**src/rtl/lmc_loader_if.sv**
```systemverilog
// Program-word stream between a source (master) and the loader (slave).
// Signals: data_in (M), data_valid (source->loader), data_ready (loader->source).
interface lmc_loader_if #(
  parameter int M = 4
);
  logic [M-1:0] data_in;
  logic         data_valid;
  logic         data_ready;

  modport master (
    output data_in,
    output data_valid,
    input  data_ready
  );

  modport slave (
    input  data_in,
    input  data_valid,
    output data_ready
  );
endinterface

```
**src/rtl/lmc_loader.sv**
```systemverilog
// LMC program loader: streams 2**N words into RAM, reads them back and
// checks a mod-2**M checksum before reporting done or error.
// Ports: Loader_clk, Loader_rst (async, active-high), start,
//   src (stream slave: data_in/data_valid/data_ready),
//   adr, RAM_wdata, RAM_we, RAM_rdata (RAM bus), busy, done, error.
// Option: define LOADER_TIMEOUT_EN to add parameter TIMEOUT; LOAD then
//   aborts to ERROR after TIMEOUT consecutive cycles without data_valid.
module lmc_loader #(
  parameter int N = 2,
  parameter int M = 4
`ifdef LOADER_TIMEOUT_EN
  ,
  parameter int TIMEOUT = 16
`endif
) (
  input  logic         Loader_clk,
  input  logic         Loader_rst,
  input  logic         start,
  lmc_loader_if.slave  src,
  output logic [N-1:0] adr,
  output logic [M-1:0] RAM_wdata,
  output logic         RAM_we,
  input  logic [M-1:0] RAM_rdata,
  output logic         busy,
  output logic         done,
  output logic         error
);

  typedef enum logic [2:0] {
    IDLE,
    LOAD,
    DRAIN,
    VERIFY,
    DONE,
    ERROR
  } state_t;

  state_t       state, state_n;
  logic [N-1:0] adr_n;
  logic [M-1:0] wdata_n;
  logic         we_n;
  logic         done_n, error_n;
  logic [N-1:0] wcount, wcount_n;
  logic [N:0]   vcount, vcount_n;
  logic [M-1:0] wsum, wsum_n;
  logic [M-1:0] vsum, vsum_n;
  logic         accept;

`ifdef LOADER_TIMEOUT_EN
  localparam int TW = $clog2(TIMEOUT + 1);
  logic [TW-1:0] tcnt, tcnt_n;
`endif

  assign src.data_ready = (state == LOAD);
  assign busy = (state == LOAD) || (state == DRAIN)
             || (state == VERIFY);
  assign accept = src.data_valid && src.data_ready;

  always_ff @(posedge Loader_clk or posedge Loader_rst) begin
    if (Loader_rst) begin
      state     <= IDLE;
      adr       <= '0;
      RAM_wdata <= '0;
      RAM_we    <= 1'b0;
      done      <= 1'b0;
      error     <= 1'b0;
      wcount    <= '0;
      vcount    <= '0;
      wsum      <= '0;
      vsum      <= '0;
`ifdef LOADER_TIMEOUT_EN
      tcnt      <= '0;
`endif
    end else begin
      state     <= state_n;
      adr       <= adr_n;
      RAM_wdata <= wdata_n;
      RAM_we    <= we_n;
      done      <= done_n;
      error     <= error_n;
      wcount    <= wcount_n;
      vcount    <= vcount_n;
      wsum      <= wsum_n;
      vsum      <= vsum_n;
`ifdef LOADER_TIMEOUT_EN
      tcnt      <= tcnt_n;
`endif
    end
  end

  always_comb begin
    state_n  = state;
    adr_n    = adr;
    wdata_n  = RAM_wdata;
    we_n     = 1'b0;
    done_n   = done;
    error_n  = error;
    wcount_n = wcount;
    vcount_n = vcount;
    wsum_n   = wsum;
    vsum_n   = vsum;
`ifdef LOADER_TIMEOUT_EN
    tcnt_n   = tcnt;
`endif
    unique case (state)
      IDLE, DONE, ERROR: begin
        if (start) begin
          state_n  = LOAD;
          done_n   = 1'b0;
          error_n  = 1'b0;
          wcount_n = '0;
          vcount_n = '0;
          wsum_n   = '0;
          vsum_n   = '0;
`ifdef LOADER_TIMEOUT_EN
          tcnt_n   = '0;
`endif
        end
      end
      LOAD: begin
        if (accept) begin
          wdata_n  = src.data_in;
          adr_n    = wcount;
          we_n     = 1'b1;
          wsum_n   = wsum + src.data_in;
          wcount_n = wcount + 1'b1;
`ifdef LOADER_TIMEOUT_EN
          tcnt_n   = '0;
`endif
          if (wcount == '1)
            state_n = DRAIN;
        end
`ifdef LOADER_TIMEOUT_EN
        else if (tcnt == TW'(TIMEOUT - 1)) begin
          state_n = ERROR;
          error_n = 1'b1;
        end else begin
          tcnt_n = tcnt + 1'b1;
        end
`endif
      end
      DRAIN: begin
        state_n = VERIFY;
        adr_n   = '0;
      end
      VERIFY: begin
        // 2**N read cycles, then one cycle (adr wrapped to 0)
        // to compare the settled vsum against wsum.
        if (vcount[N]) begin
          if (vsum == wsum) begin
            state_n = DONE;
            done_n  = 1'b1;
          end else begin
            state_n = ERROR;
            error_n = 1'b1;
          end
        end else begin
          vsum_n   = vsum + RAM_rdata;
          adr_n    = adr + 1'b1;
          vcount_n = vcount + 1'b1;
        end
      end
      default: state_n = IDLE;
    endcase
  end

endmodule

```
**src/flat_wrapper.sv**
```systemverilog
// flat-port wrapper written by rule: the top's interface ports become plain ports
module lmc_loader_flat 
#(
  parameter int N = 2,
  parameter int M = 4

)
  (Loader_clk, Loader_rst, start, adr, RAM_wdata, RAM_we, RAM_rdata, busy, done, error, src_data_in, src_data_valid, src_data_ready);
  lmc_loader_if #(.M(M)) src_i ();
  input  logic Loader_clk;
  input  logic Loader_rst;
  input  logic start;
  output logic [N-1:0] adr;
  output logic [M-1:0] RAM_wdata;
  output logic RAM_we;
  input  logic [M-1:0] RAM_rdata;
  output logic busy;
  output logic done;
  output logic error;
  input wire logic [$bits(src_i.data_in)-1:0] src_data_in;
  input wire logic [$bits(src_i.data_valid)-1:0] src_data_valid;
  output wire logic [$bits(src_i.data_ready)-1:0] src_data_ready;
  assign src_i.data_in = src_data_in;
  assign src_i.data_valid = src_data_valid;
  assign src_data_ready = src_i.data_ready;
  lmc_loader #(.N(N), .M(M)) u_core (.Loader_clk(Loader_clk), .Loader_rst(Loader_rst), .start(start), .src(src_i), .adr(adr), .RAM_wdata(RAM_wdata), .RAM_we(RAM_we), .RAM_rdata(RAM_rdata), .busy(busy), .done(done), .error(error));
endmodule
```
**config.mk**
```make
export PLATFORM = ihp-sg13g2
export DESIGN_NAME = lmc_loader_flat
export DESIGN_NICKNAME = d
export VERILOG_FILES = /design/src/rtl/lmc_loader_if.sv /design/src/rtl/lmc_loader.sv /design/src/flat_wrapper.sv
export SDC_FILE = /design/constraint.sdc
export NUM_CORES = 1
export LEC_CHECK = 0
export BUFFER_PORTS_ARGS = -buffer_cell sg13g2_buf_2
export CELL_PAD_IN_SITES_DETAIL_PLACEMENT = 1
export CELL_PAD_IN_SITES_GLOBAL_PLACEMENT = 1
export CORE_UTILIZATION = 40
export DETAILED_ROUTE_END_ITERATION = 8
export PLACE_DENSITY = 0.82
export SLEW_MARGIN = 30
export SYNTH_ARGS = -nofsm -noshare
export SYNTH_HDL_FRONTEND = slang
export SYNTH_SLANG_ARGS = --single-unit
```
**constraint.sdc**
```tcl
create_clock -name Loader_clk -period 1.5 [get_ports Loader_clk]
set_input_delay 0.15 -clock Loader_clk [delete_from_list [all_inputs] [get_ports Loader_clk]]
set_output_delay 0.15 -clock Loader_clk [all_outputs]
set_load 0.02 [all_outputs]
```
==> key figures, run 1 <==
STA
  • Final Hold Violating Endpoints: 0
  • Final Cycle Share: around 84%
  • Hold WS: between 150 and 200 ps
  • Max-fanout violation count: 0
  • Skew final: 4.48 ps
  • Period minus WS final: 1260 ps
  • TNS Setup: 0 ps
  • Slew @ Worst Pin: 253 ps
  • Setup violators final: 0
  • Max-slew violation count: 0
  • Max frequency: around 800 MHz
  • RSZ-0062 raised after global routing: false
  • Slew headroom: 89.9%

Floorplanning
  • Cell row count: 20
  • # Taps: 0
  • IO Pins: 23
  • Starting density of the core: 42.2%
  • Die area: 13,100 µm²
  • Die height: between 100 and 150 µm
  • Core area: ~6000 µm²
  • Die width: 115 µm

CTS
  • Num CTS Buffers: 5
  • Clock sinks: 25
  • Clock transition at path regs: 50 ps
  • # H-tree levels: 2
  • Clock latency on the worst-skew pair: 200 ps
  • CTS tree: done
  • Post-CTS Setup Inserts: 0
  • CTS Root Cell: buf_4
  • Resize count post-CTS: 0
  • CTS Hold Bufs: 0
  • CTS Buffer Depth: 2

Worst setup path
  • Worst-path cell chain: buf_1 -> nand3b_1 -> nor2_2 -> nor2_2 -> a21o_1 -> a21o_1
  • Crit path DAT: 1350 ps
  • Max incr delay on CP: 230 ps
  • Maximum fanout along the worst path: 7
  • R2R cell count: 6
  • Critical Path Slowest Stage Cell: nand3b_1
  • Data required, critical path: between 1500 and 2000 ps
  • Startpoint types: register
  • WS Path Type: reg -> reg
  • Setup crit end kind: register

Yosys
  • Number of synthesized register bits: 25
  • Largest family of logic cells by synthesized area: simple AND/OR/NAND/NOR gates
  • Mux contribution to synthesized area: 2.87%
  • Xor/xnor share of the synthesized area: 5.17%
  • Post-synthesis cell count: 156
  • Synth Area per Inst: 16.2 µm²
  • Synth top area share: between 40 and 50%
  • Synth top area cells: dfrbpq_1 (48%), o21ai_1 (6.5%), nor2_1 (4.6%), a21o_1 (4.0%), a21oi_1 (3.6%)
  • Cell variety after synth: 29
  • Post-synthesis compound-gate area fraction: about 17%
  • Total number of yosys warnings: 1
  • Simple-gate area share of the yosys netlist: 22.5%
  • Sequential area share after synthesis: 48.4%
  • Most instantiated cells after synthesis: dfrbpq_1 (25), o21ai_1 (18), nor2_1 (16)
  • Post-Syn Area: about 2500 µm²
  • Synth area leader: dfrbpq_1
  • Net Count, Synth: 168
  • Post-synth top flop: dfrbpq_1
  • Top-count cell post-synth: dfrbpq_1

Layout
  • Layout cell share with drive strength beyond 1: 16.8%
  • Layout Nets: 201
  • Fillers: approximately 430
  • N_diodes: 0
  • Final std cells w/o fill: 190
  • Post-route cell area: 2830 µm²
  • Area delta synth->final: 11.8%

Power and ir drop
  • LEAKAGE: 0.190 µW
  • Peak supply drop: 8890 µV
  • PD cells: 922 nW/µm²

Place
  • Detailed Place HPWL: 3890 µm
  • Cell Area, Placed: 2740 µm²
  • Cell count after placement: 182
  • Buffers on Ports: 22
  • GPL Wtd Cong: 0.474

Global routing
  • First-pass GRT wire length: between 8000 and 9000 µm
  • Remaining global-route overflow: 0
  • Largest net degree at the start of global routing: 9
  • Gr usage total: between 5 and 6%
  • Antenna violations before repair: 0
  • Vias in the first global route: 1,293

Status
  • Outcome: complete, no violations

Drt
  • DRT iter0 DRCs: 50
  • Routed Antenna Nets: 0
  • Remaining DRCs: 0
  • WL per Instance: around 26 µm
  • Metal2 Wirelength: 2790 µm
  • DR WL Metal3: 2050 µm
  • Via-to-Cell Ratio: 6.48
  • Routed WL: 4890 µm
  • Via count: 1,232
  • Top Layer Used: Metal4
  • DRT Pass-1 Iters: 4
  • Metal4 wire length: between 50 and 60 µm

Flow run
  • Max-Cap Viols: 0

Hold path
  • HP Class: in -> reg
  • Worst hold path depth: 3
-- area by class of cell --
| class | instances | area [µm²] | area share [%] |
|---|---|---|---|
| flip-flops and latches | 25 | 1220 | 43.3 |
| clock inverters | 3 | 16.3 | 0.577 |
| multi-input cells | 119 | 1210 | 42.9 |
| clock buffers | 5 | 72.6 | 2.57 |
| inverters | 9 | 50.8 | 1.80 |
| repair buffers | 29 | 250 | 8.85 |
-- cells in the final DEF (no fill, tap or decap), types with 3 or more instances in the layout --
master    count
nand2b_1      4
buf_4         5
inv_1        11
buf_2        22
buf_1         7
nand3_1       4
nor3_1        5
nor2b_1       4
dfrbpq_1     25
o21ai_1      18
nor2_1       16
and2_1        3
mux2_1        4
a21o_1        8
or3_1         3
nand3b_1      3
a21oi_1      10
nand2_1      11
a22oi_1       4
nor2_2        3
a221oi_1      3
xor2_1        3
or2_1         3
xnor2_1       6
-- kinds of logic after synthesis --
family          after synthesis
compound gates               43
xor+xnor                      9
buf+inv                      12
flops                        25
mux                           4
simple gates                 63
-- path summary, 6_finish.rpt --
check | from | to | slack [ps]
min | src_data_in[0] | u_core.RAM_wdata[0] | 160
max reg2reg | u_core.state[2] | u_core.vsum[2] | 240
min reg2reg | u_core.error | u_core.error | 290
min in group asynchronous | Loader_rst | u_core.wcount[1] | 220
max | u_core.state[2] | u_core.vsum[2] | 240
max in group asynchronous | Loader_rst | u_core.vsum[0] | 840
-- critical path: cells and delay by family, from the launching register on --
kind / cells / cell delay [ps]
flops: 1 / 220
simple gates: 3 / 550
compound gates: 2 / 250
buf+inv: 1 / 120
-- state kept, by name, indices dropped and copies added (netlist names) --
| register | cells |
|---|---|
| u_core.vsum | 4 |
| u_core.done | 1 |
| u_core.error | 1 |
| u_core.state | 3 |
| u_core.wcount | 2 |
| u_core.wsum | 4 |
| u_core.adr | 2 |
| u_core.RAM_we | 1 |
| u_core.vcount | 3 |
| u_core.RAM_wdata | 4 |
-- metal layers --
layer / global-route usage (%) / vias up
Metal3: 8.13 / 13
Metal1: - / 633
Metal5: 0 / -
Metal4: 0 / 0
Metal2: 15.0 / 586
-- report_power, final --
part           internal (µW)  switching [µW]
clock                    129             150
combinational            387             490
sequential              1270             180
total                   1790             821
-- through the flow --
| stage | worst slack, ps | util, % | power [µW] |
|---|---|---|---|
| 3_5_place_dp | 257 | 45.8 | 2350 |
| 2_1_floorplan | 482 | - | 2050 |
| 3_3_place_gp | 342 | 45.8 | 2290 |
| 6_report | 245 | 47.2 | 2610 |
| 5_1_grt | 139 | 47.2 | 2780 |
| 4_1_cts | 244 | 47.2 | 2630 |
Note: power is estimated with default switching activity, not from simulation.
==> run 2: changes to the inputs <==
--- a/config.mk
+++ b/config.mk
@@ -10,7 +10,7 @@
 export CELL_PAD_IN_SITES_GLOBAL_PLACEMENT = 1
 export CORE_UTILIZATION = 40
 export DETAILED_ROUTE_END_ITERATION = 8
-export PLACE_DENSITY = 0.82
+export PLACE_DENSITY = 0.85
 export SLEW_MARGIN = 30
 export SYNTH_ARGS = -nofsm -noshare
 export SYNTH_HDL_FRONTEND = slang
==> constraint.sdc (replaced) <==
create_clock -name Loader_clk -period 1.1 [get_ports Loader_clk]
set_input_delay 0.11 -clock Loader_clk [delete_from_list [all_inputs] [get_ports Loader_clk]]
set_output_delay 0.11 -clock Loader_clk [all_outputs]
set_load 0.02 [all_outputs]
==> key figures, run 2 (same netlist as run 1, synthesis figures left out) <==
Status
  • Outcome: complete, no violations (unchanged)

STA
  • Final Hold Violating Endpoints: 0 (unchanged)
  • Hold WS: 124 ps (was 158 ps)
  • Max-slew violation count: 0 (unchanged)
  • Max-fanout violation count: 0 (unchanged)
  • Period minus WS final: 1040 ps (was 1260 ps)
  • TNS Setup: 0 ps (unchanged)
  • Skew final: 4.13 ps (was 4.48 ps)
  • Setup violators final: 0 (unchanged)
  • Slew headroom: 90.7% (was 89.9%)
  • Final Cycle Share: 94.2% (was 83.7%)
  • Slew @ Worst Pin: 234 ps (was 253 ps)
  • Max frequency: 965 MHz (was 797 MHz)

Power and ir drop
  • P_sw: 1190 µW (was 821 µW)
  • Internal Power: 2540 µW (was 1790 µW)
  • Clock share of power: 10.2% (was 10.7%)
  • Switching Fraction: 31.8% (was 31.5%)
  • PD cells: 1270 nW/µm² (was 922 nW/µm²)
  • Logic pwr share: 36.5% (was 33.6%)
  • Peak supply drop: 7730 µV (was 8890 µV)
  • Flop pwr share: 53.4% (was 55.7%)
  • LEAKAGE: 0.182 µW (was 0.190 µW)

Drt
  • Via-to-Cell Ratio: 6.31 (was 6.48)
  • WL per Instance: 26.2 µm (was 25.7 µm)
  • DRT Pass-1 Iters: 4 (unchanged)
  • Metal2 Wirelength: 3060 µm (was 2790 µm)
  • Remaining DRCs: 0 (unchanged)
  • Routed Antenna Nets: 0 (unchanged)
  • Routed WL: 5270 µm (was 4890 µm)
  • DRT iter0 DRCs: 96 (was 50)
  • DR WL Metal3: 2070 µm (was 2050 µm)
  • Via count: 1,268 (was 1,232)
  • Metal4 wire length: 136 µm (was 55 µm)

Worst setup path
  • Maximum fanout along the worst path: 7 (unchanged)
  • WS Path Type: reg -> reg (unchanged)
  • R2r startpoint: u_core.state[0] (was u_core.state[2])
  • Startpoint types: register (unchanged)
  • CP startpoint: u_core.state[0] (was u_core.state[2])
  • Data required, critical path: 1170 ps (was 1590 ps)
  • Setup crit end kind: register (unchanged)
  • Crit path DAT: 1100 ps (was 1350 ps)

CTS
  • Clock sinks: 25 (unchanged)
  • CTS Buffer Depth: 2 (unchanged)
  • CTS tree: done (unchanged)
  • CTS Hold Bufs: 0 (unchanged)
  • Num CTS Buffers: 5 (unchanged)
  • Clock latency on the worst-skew pair: 200 ps (about the same)
  • CTS Root Cell: buf_4 (unchanged)
  • # H-tree levels: 2 (unchanged)
  • Clock transition at path regs: 50 ps (about the same)

Global routing
  • First-pass GRT wire length: 8440 µm (was 8150 µm)
  • Antenna violations before repair: 0 (unchanged)
  • Vias in the first global route: 1,315 (was 1,293)
  • Largest net degree at the start of global routing: 9 (unchanged)
  • Remaining global-route overflow: 0 (unchanged)
  • Gr usage total: 5.90% (was 5.58%)

Floorplanning
  • IO Pins: 23 (unchanged)
  • Core area: 5990 µm² (unchanged)
  • Die area: 13,100 µm² (unchanged)
  • Cell row count: 20 (unchanged)
  • Starting density of the core: 42.2% (unchanged)
  • Die height: 115 µm (unchanged)
  • # Taps: 0 (unchanged)
  • Die width: 115 µm (unchanged)

Layout
  • Layout Nets: 212 (was 201)
  • Most frequent cells in the layout: buf_2 (25), dfrbpq_1 (21), o21ai_1 (18) (was dfrbpq_1 (25), buf_2 (22), o21ai_1 (18))
  • Area delta synth->final: 16.4% (was 11.8%)
  • Regs by FF count: u_core.RAM_wdata (4), u_core.vsum (4), u_core.wsum (4) (unchanged)
  • Layout cell share with drive strength beyond 1: 21.4% (was 16.8%)
  • N_diodes: 0 (unchanged)
  • Commonest non-fill, non-tap cell in the layout: buf_2 (was dfrbpq_1)

Hold path
  • Min-Delay Startpoint: src_data_in[0] (unchanged)
  • HP Class: in -> reg (unchanged)

Place
  • Detailed Place HPWL: 4020 µm (was 3890 µm)
  • GPL Wtd Cong: 0.489 (was 0.474)
  • Buffers on Ports: 22 (unchanged)

Flow run
  • Max-Cap Viols: 0 (unchanged)
run 2: final timing paths:
check	to	slack (ps)	cells after the start
max	u_core.vsum[1]	60	6
max in group asynchronous	u_core.error	630	3
min in group asynchronous	u_core.wcount[0]	170	2
max reg2reg	u_core.vsum[1]	60	6
min reg2reg	u_core.error	290	2
min	u_core.RAM_wdata[0]	120	3
run 2: stage by stage:
stage                     instances  utilization, %  setup WS, ps  cell area [µm²]  power (µW)
after floorplan                 156               -          81.6             2530        2800
after global placement          189            46.6          75.5             2790        3160
after detailed placement        189            46.6          10.9             2790        3250
after CTS                       198            48.2          6.17             2890        3640
after global routing            201            49.2         -20.5             2940        3980
final                           201            49.2          63.8             2940        3730
run 2: repair_timing:
action	4_1_cts	5_1_grt
gates cloned	0	0
resized for setup	0	10
endpoints found under the setup margin	4	16
hold endpoints to repair	0	0
setup buffers	1	3
pin swaps	1	5
run 2: critical path: stages (launching register included):
cell and delay, ps:
dfrbpq_2 230, nand3b_1 170, buf_1 110, nand2b_2 140
nor2_1 110, o21ai_1 100, o21ai_1 50
run 2: cell type report:
type	count	area [µm²]
fill	427	3040
sequential	25	1230
timing repair buffer	40	343
clock buffer	5	72.6
clock inverter	3	16.3
multi-input combinational	119	1230
inverter	9	50.8
run 2: metal layers:
layer / vias to the layer above / track usage, % / share of wire (%)
Metal3: 31 / 8.22 / 39
Metal2: 585 / 16.2 / 58
Metal5: - / 0 / 0
Metal1: 652 / - / -
Metal4: 0 / 0.147 / 2.6
run 2: power groups by stage:
stage	Combinational [µW]	Clock (µW)	Sequential, µW
5_1_grt	1510	437	2030
4_1_cts	1270	393	1980
6_report	1360	378	1990
2_1_floorplan	825	0	1980
3_3_place_gp	1200	0	1970
3_5_place_dp	1260	0	1990
==> run 3: changes to the inputs <==
--- a/config.mk
+++ b/config.mk
@@ -5,10 +5,11 @@
 export SDC_FILE = /design/constraint.sdc
 export NUM_CORES = 1
 export LEC_CHECK = 0
+export ABC_AREA = 1
 export BUFFER_PORTS_ARGS = -buffer_cell sg13g2_buf_2
 export CELL_PAD_IN_SITES_DETAIL_PLACEMENT = 1
 export CELL_PAD_IN_SITES_GLOBAL_PLACEMENT = 1
-export CORE_UTILIZATION = 40
+export CORE_UTILIZATION = 39
 export DETAILED_ROUTE_END_ITERATION = 8
 export PLACE_DENSITY = 0.85
 export SLEW_MARGIN = 30
==> key figures, run 3 <==
Status
  • Outcome: complete, no violations (unchanged)

Place
  • Detailed Place HPWL: 3880 µm (was 4020 µm)
  • Cell count after placement: 188 (was 189)
  • Buffers on Ports: 22 (unchanged)
  • GPL Wtd Cong: 0.493 (was 0.489)

STA
  • Hold WS: 118 ps (was 124 ps)
  • Max-fanout violation count: 0 (unchanged)
  • Skew final: 2.33 ps (was 4.13 ps)
  • Final Hold Violating Endpoints: 0 (unchanged)
  • Slew headroom: 91.5% (was 90.7%)
  • RSZ-0062 raised after global routing: false
  • TNS Setup: 0 ps (unchanged)
  • Slew @ Worst Pin: 212 ps (was 234 ps)
  • Final Cycle Share: 91.5% (was 94.2%)
  • Period minus WS final: 1010 ps (was 1040 ps)
  • Max frequency: 993 MHz (was 965 MHz)
  • Setup violators final: 0 (unchanged)
  • Max-slew violation count: 0 (unchanged)

Hold path
  • HP Class: in -> reg (unchanged)

Floorplanning
  • Starting density of the core: 40.8% (was 42.2%)
  • IO Pins: 23 (unchanged)
  • Die width: 113 µm (was 115 µm)
  • Core area: 5880 µm² (was 5990 µm²)
  • # Taps: 0 (unchanged)
  • Die area: 12,900 µm² (was 13,100 µm²)
  • Cell row count: 20 (unchanged)
  • Die height: 113 µm (was 115 µm)

CTS
  • CTS tree: done (unchanged)
  • Num CTS Buffers: 5 (unchanged)
  • Clock sinks: 25 (unchanged)
  • CTS Buffer Depth: 2 (unchanged)
  • Clock transition at path regs: 50 ps (about the same)
  • CTS Root Cell: buf_4 (unchanged)
  • Clock latency on the worst-skew pair: 190 ps (was 200 ps)
  • # H-tree levels: 2 (unchanged)

Power and ir drop
  • Peak supply drop: 7110 µV (was 7730 µV)
  • Design Power: 3610 µW (was 3730 µW)
  • PD cells: 1290 nW/µm² (was 1270 nW/µm²)
  • LEAKAGE: 0.183 µW (was 0.182 µW)

Worst setup path
  • Crit path max-delay family: simple AND/OR/NAND/NOR gates (unchanged)
  • WS Path Type: reg -> reg (unchanged)
  • Crit path DAT: 1080 ps (was 1100 ps)
  • Max incr delay on CP: 230 ps (about the same)
  • Setup crit end kind: register (unchanged)
  • Critical Path Slowest Stage Cell: dfrbpq_2 (unchanged)
  • Worst-path cell chain: inv_1 -> nor2_2 -> nor2_1 -> nor3_2 -> nand2b_1 -> nand2_1 -> nand2_1 (was nand3b_1 -> buf_1 -> nand2b_2 -> nor2_1 -> o21ai_1 -> o21ai_1)
  • Startpoint types: register (unchanged)
  • Buf/Inv on CP: 1 (unchanged)
  • Data required, critical path: 1170 ps (about the same)
  • Most frequent CP cell: nand2_1 (was o21ai_1)
  • Maximum fanout along the worst path: 6 (was 7)

Drt
  • Via-to-Cell Ratio: 5.78 (was 6.31)
  • Remaining DRCs: 0 (unchanged)
  • Metal2 Wirelength: 2700 µm (was 3060 µm)
  • Top Layer Used: Metal4 (unchanged)
  • Routed Antenna Nets: 0 (unchanged)
  • Routed WL: 4810 µm (was 5270 µm)
  • Via count: 1,161 (was 1,268)
  • Metal4 wire length: 165 µm (was 136 µm)
  • DRT Pass-1 Iters: 4 (unchanged)
  • DRT iter0 DRCs: 79 (was 96)
  • DR WL Metal3: 1950 µm (was 2070 µm)
  • WL per Instance: 23.9 µm (was 26.2 µm)

Yosys
  • Synth area leader: dfrbpq_1 (unchanged)
  • Post-Syn Area: 2400 µm² (was 2530 µm²)
  • Synth top area cells: dfrbpq_1 (51%), nand2_1 (9.7%), o21ai_1 (5.3%), a21oi_1 (4.5%), nor2_1 (4.2%) (was dfrbpq_1 (48%), o21ai_1 (6.5%), nor2_1 (4.6%), a21o_1 (4.0%), a21oi_1 (3.6%))
  • Number of synthesized register bits: 25 (unchanged)
  • Synth top area share: 51.1% (was 48.4%)
  • Synth Area per Inst: 15.0 µm² (was 16.2 µm²)
  • Most instantiated cells after synthesis: nand2_1 (32), dfrbpq_1 (25), inv_1 (17) (was dfrbpq_1 (25), o21ai_1 (18), nor2_1 (16))
  • Sequential area share after synthesis: 51.1% (was 48.4%)
  • Post-synthesis cell count: 160 (was 156)
  • Post-synth top flop: dfrbpq_1 (unchanged)
  • Cell variety after synth: 21 (was 29)
  • Top-count cell post-synth: nand2_1 (was dfrbpq_1)
  • Total number of yosys warnings: 1 (unchanged)
  • Net Count, Synth: 172 (was 168)

Layout
  • Util after Layout: 47.5% (was 49.2%)
  • Area delta synth->final: 16.5% (was 16.4%)
  • Layout cell share with drive strength beyond 1: 23.4% (was 21.4%)
  • Regs by FF count: u_core.RAM_wdata (4), u_core.vsum (4), u_core.wsum (4) (unchanged)
  • N_diodes: 0 (unchanged)
  • Final std cells w/o fill: 201 (unchanged)
  • Commonest non-fill, non-tap cell in the layout: nand2_1 (was buf_2)
  • Layout Nets: 212 (unchanged)
  • Most frequent cells in the layout: nand2_1 (32), buf_2 (23), dfrbpq_1 (23) (was buf_2 (25), dfrbpq_1 (21), o21ai_1 (18))

Global routing
  • Antenna violations before repair: 0 (unchanged)
  • Gr usage total: 5.53% (was 5.90%)
  • Largest net degree at the start of global routing: 9 (unchanged)
  • Vias in the first global route: 1,166 (was 1,315)
  • First-pass GRT wire length: 7730 µm (was 8440 µm)
  • Remaining global-route overflow: 0 (unchanged)

Flow run
  • Max-Cap Viols: 0 (unchanged)
[run 3: changes by cell type after synthesis, sizes merged, moves of 3 or more]
cell,before,now
nand2,11,37
a221oi,3,0
a22oi,4,1
inv,9,21
o21ai,18,14
a21o,8,1
nand3b,3,0
buf,3,0
nand3,4,8
or2,3,0
nor2b,4,1
or3,3,0
[run 3: cells by family after synthesis]
logic type             share of synthesized area [%]
AO/OA/AOI/OAI                                   10.8
AND/OR/NAND/NOR                                 25.9
XOR/XNOR                                        4.84
buffers and inverters                           5.07
flip-flops                                      51.1
multiplexers                                    2.27
[run 3: report_power, final]
group          total (µW)  switching, µW  internal [µW]
combinational        1320            792            524
clock                 379            202            176
sequential           1910            181           1730
[run 3: area by class of cell]
class / count / area, µm²
flip-flops and latches: 25 / 1230
fillers: 434 / 3090
multi-input cells: 114 / 1070
repair buffers: 33 / 288
clock buffers: 5 / 72.6
clock inverters: 3 / 16.3
inverters: 21 / 122
[run 3: final timing paths]
path | from | end | slack [ps] | depth (start not counted)
max | u_core.state[1] | u_core.adr[1] | 90 | 7
min | src_data_in[3] | u_core.RAM_wdata[3] | 120 | 2
min in group asynchronous | Loader_rst | u_core.RAM_we | 260 | 2
max reg2reg | u_core.state[1] | u_core.adr[1] | 90 | 7
max in group asynchronous | Loader_rst | u_core.state[0] | 590 | 3
min reg2reg | u_core.error | u_core.error | 300 | 2
[run 3: per-stage QoR]
step                      cell area [µm²]  worst slack [ps]
after floorplan                      2400               188
after global placement               2640              98.4
after detailed placement             2640              26.0
after CTS                            2730             -5.03
after global routing                 2790              12.3
final                                2790              93.4
[run 3: what timing repair did]
item                                    in CTS  in global routing
setup buffers                                0                  5
resized for setup                            1                  4
hold buffers                                 0                  0
endpoints found under the setup margin       1                 14
pin swaps                                    1                  3
[run 3: per-layer routing]
metal   GRT usage (%)  up-vias
Metal5              0        -
Metal3           7.77       29
Metal2           15.2      515
Metal4          0.113        0
Metal1              -      617
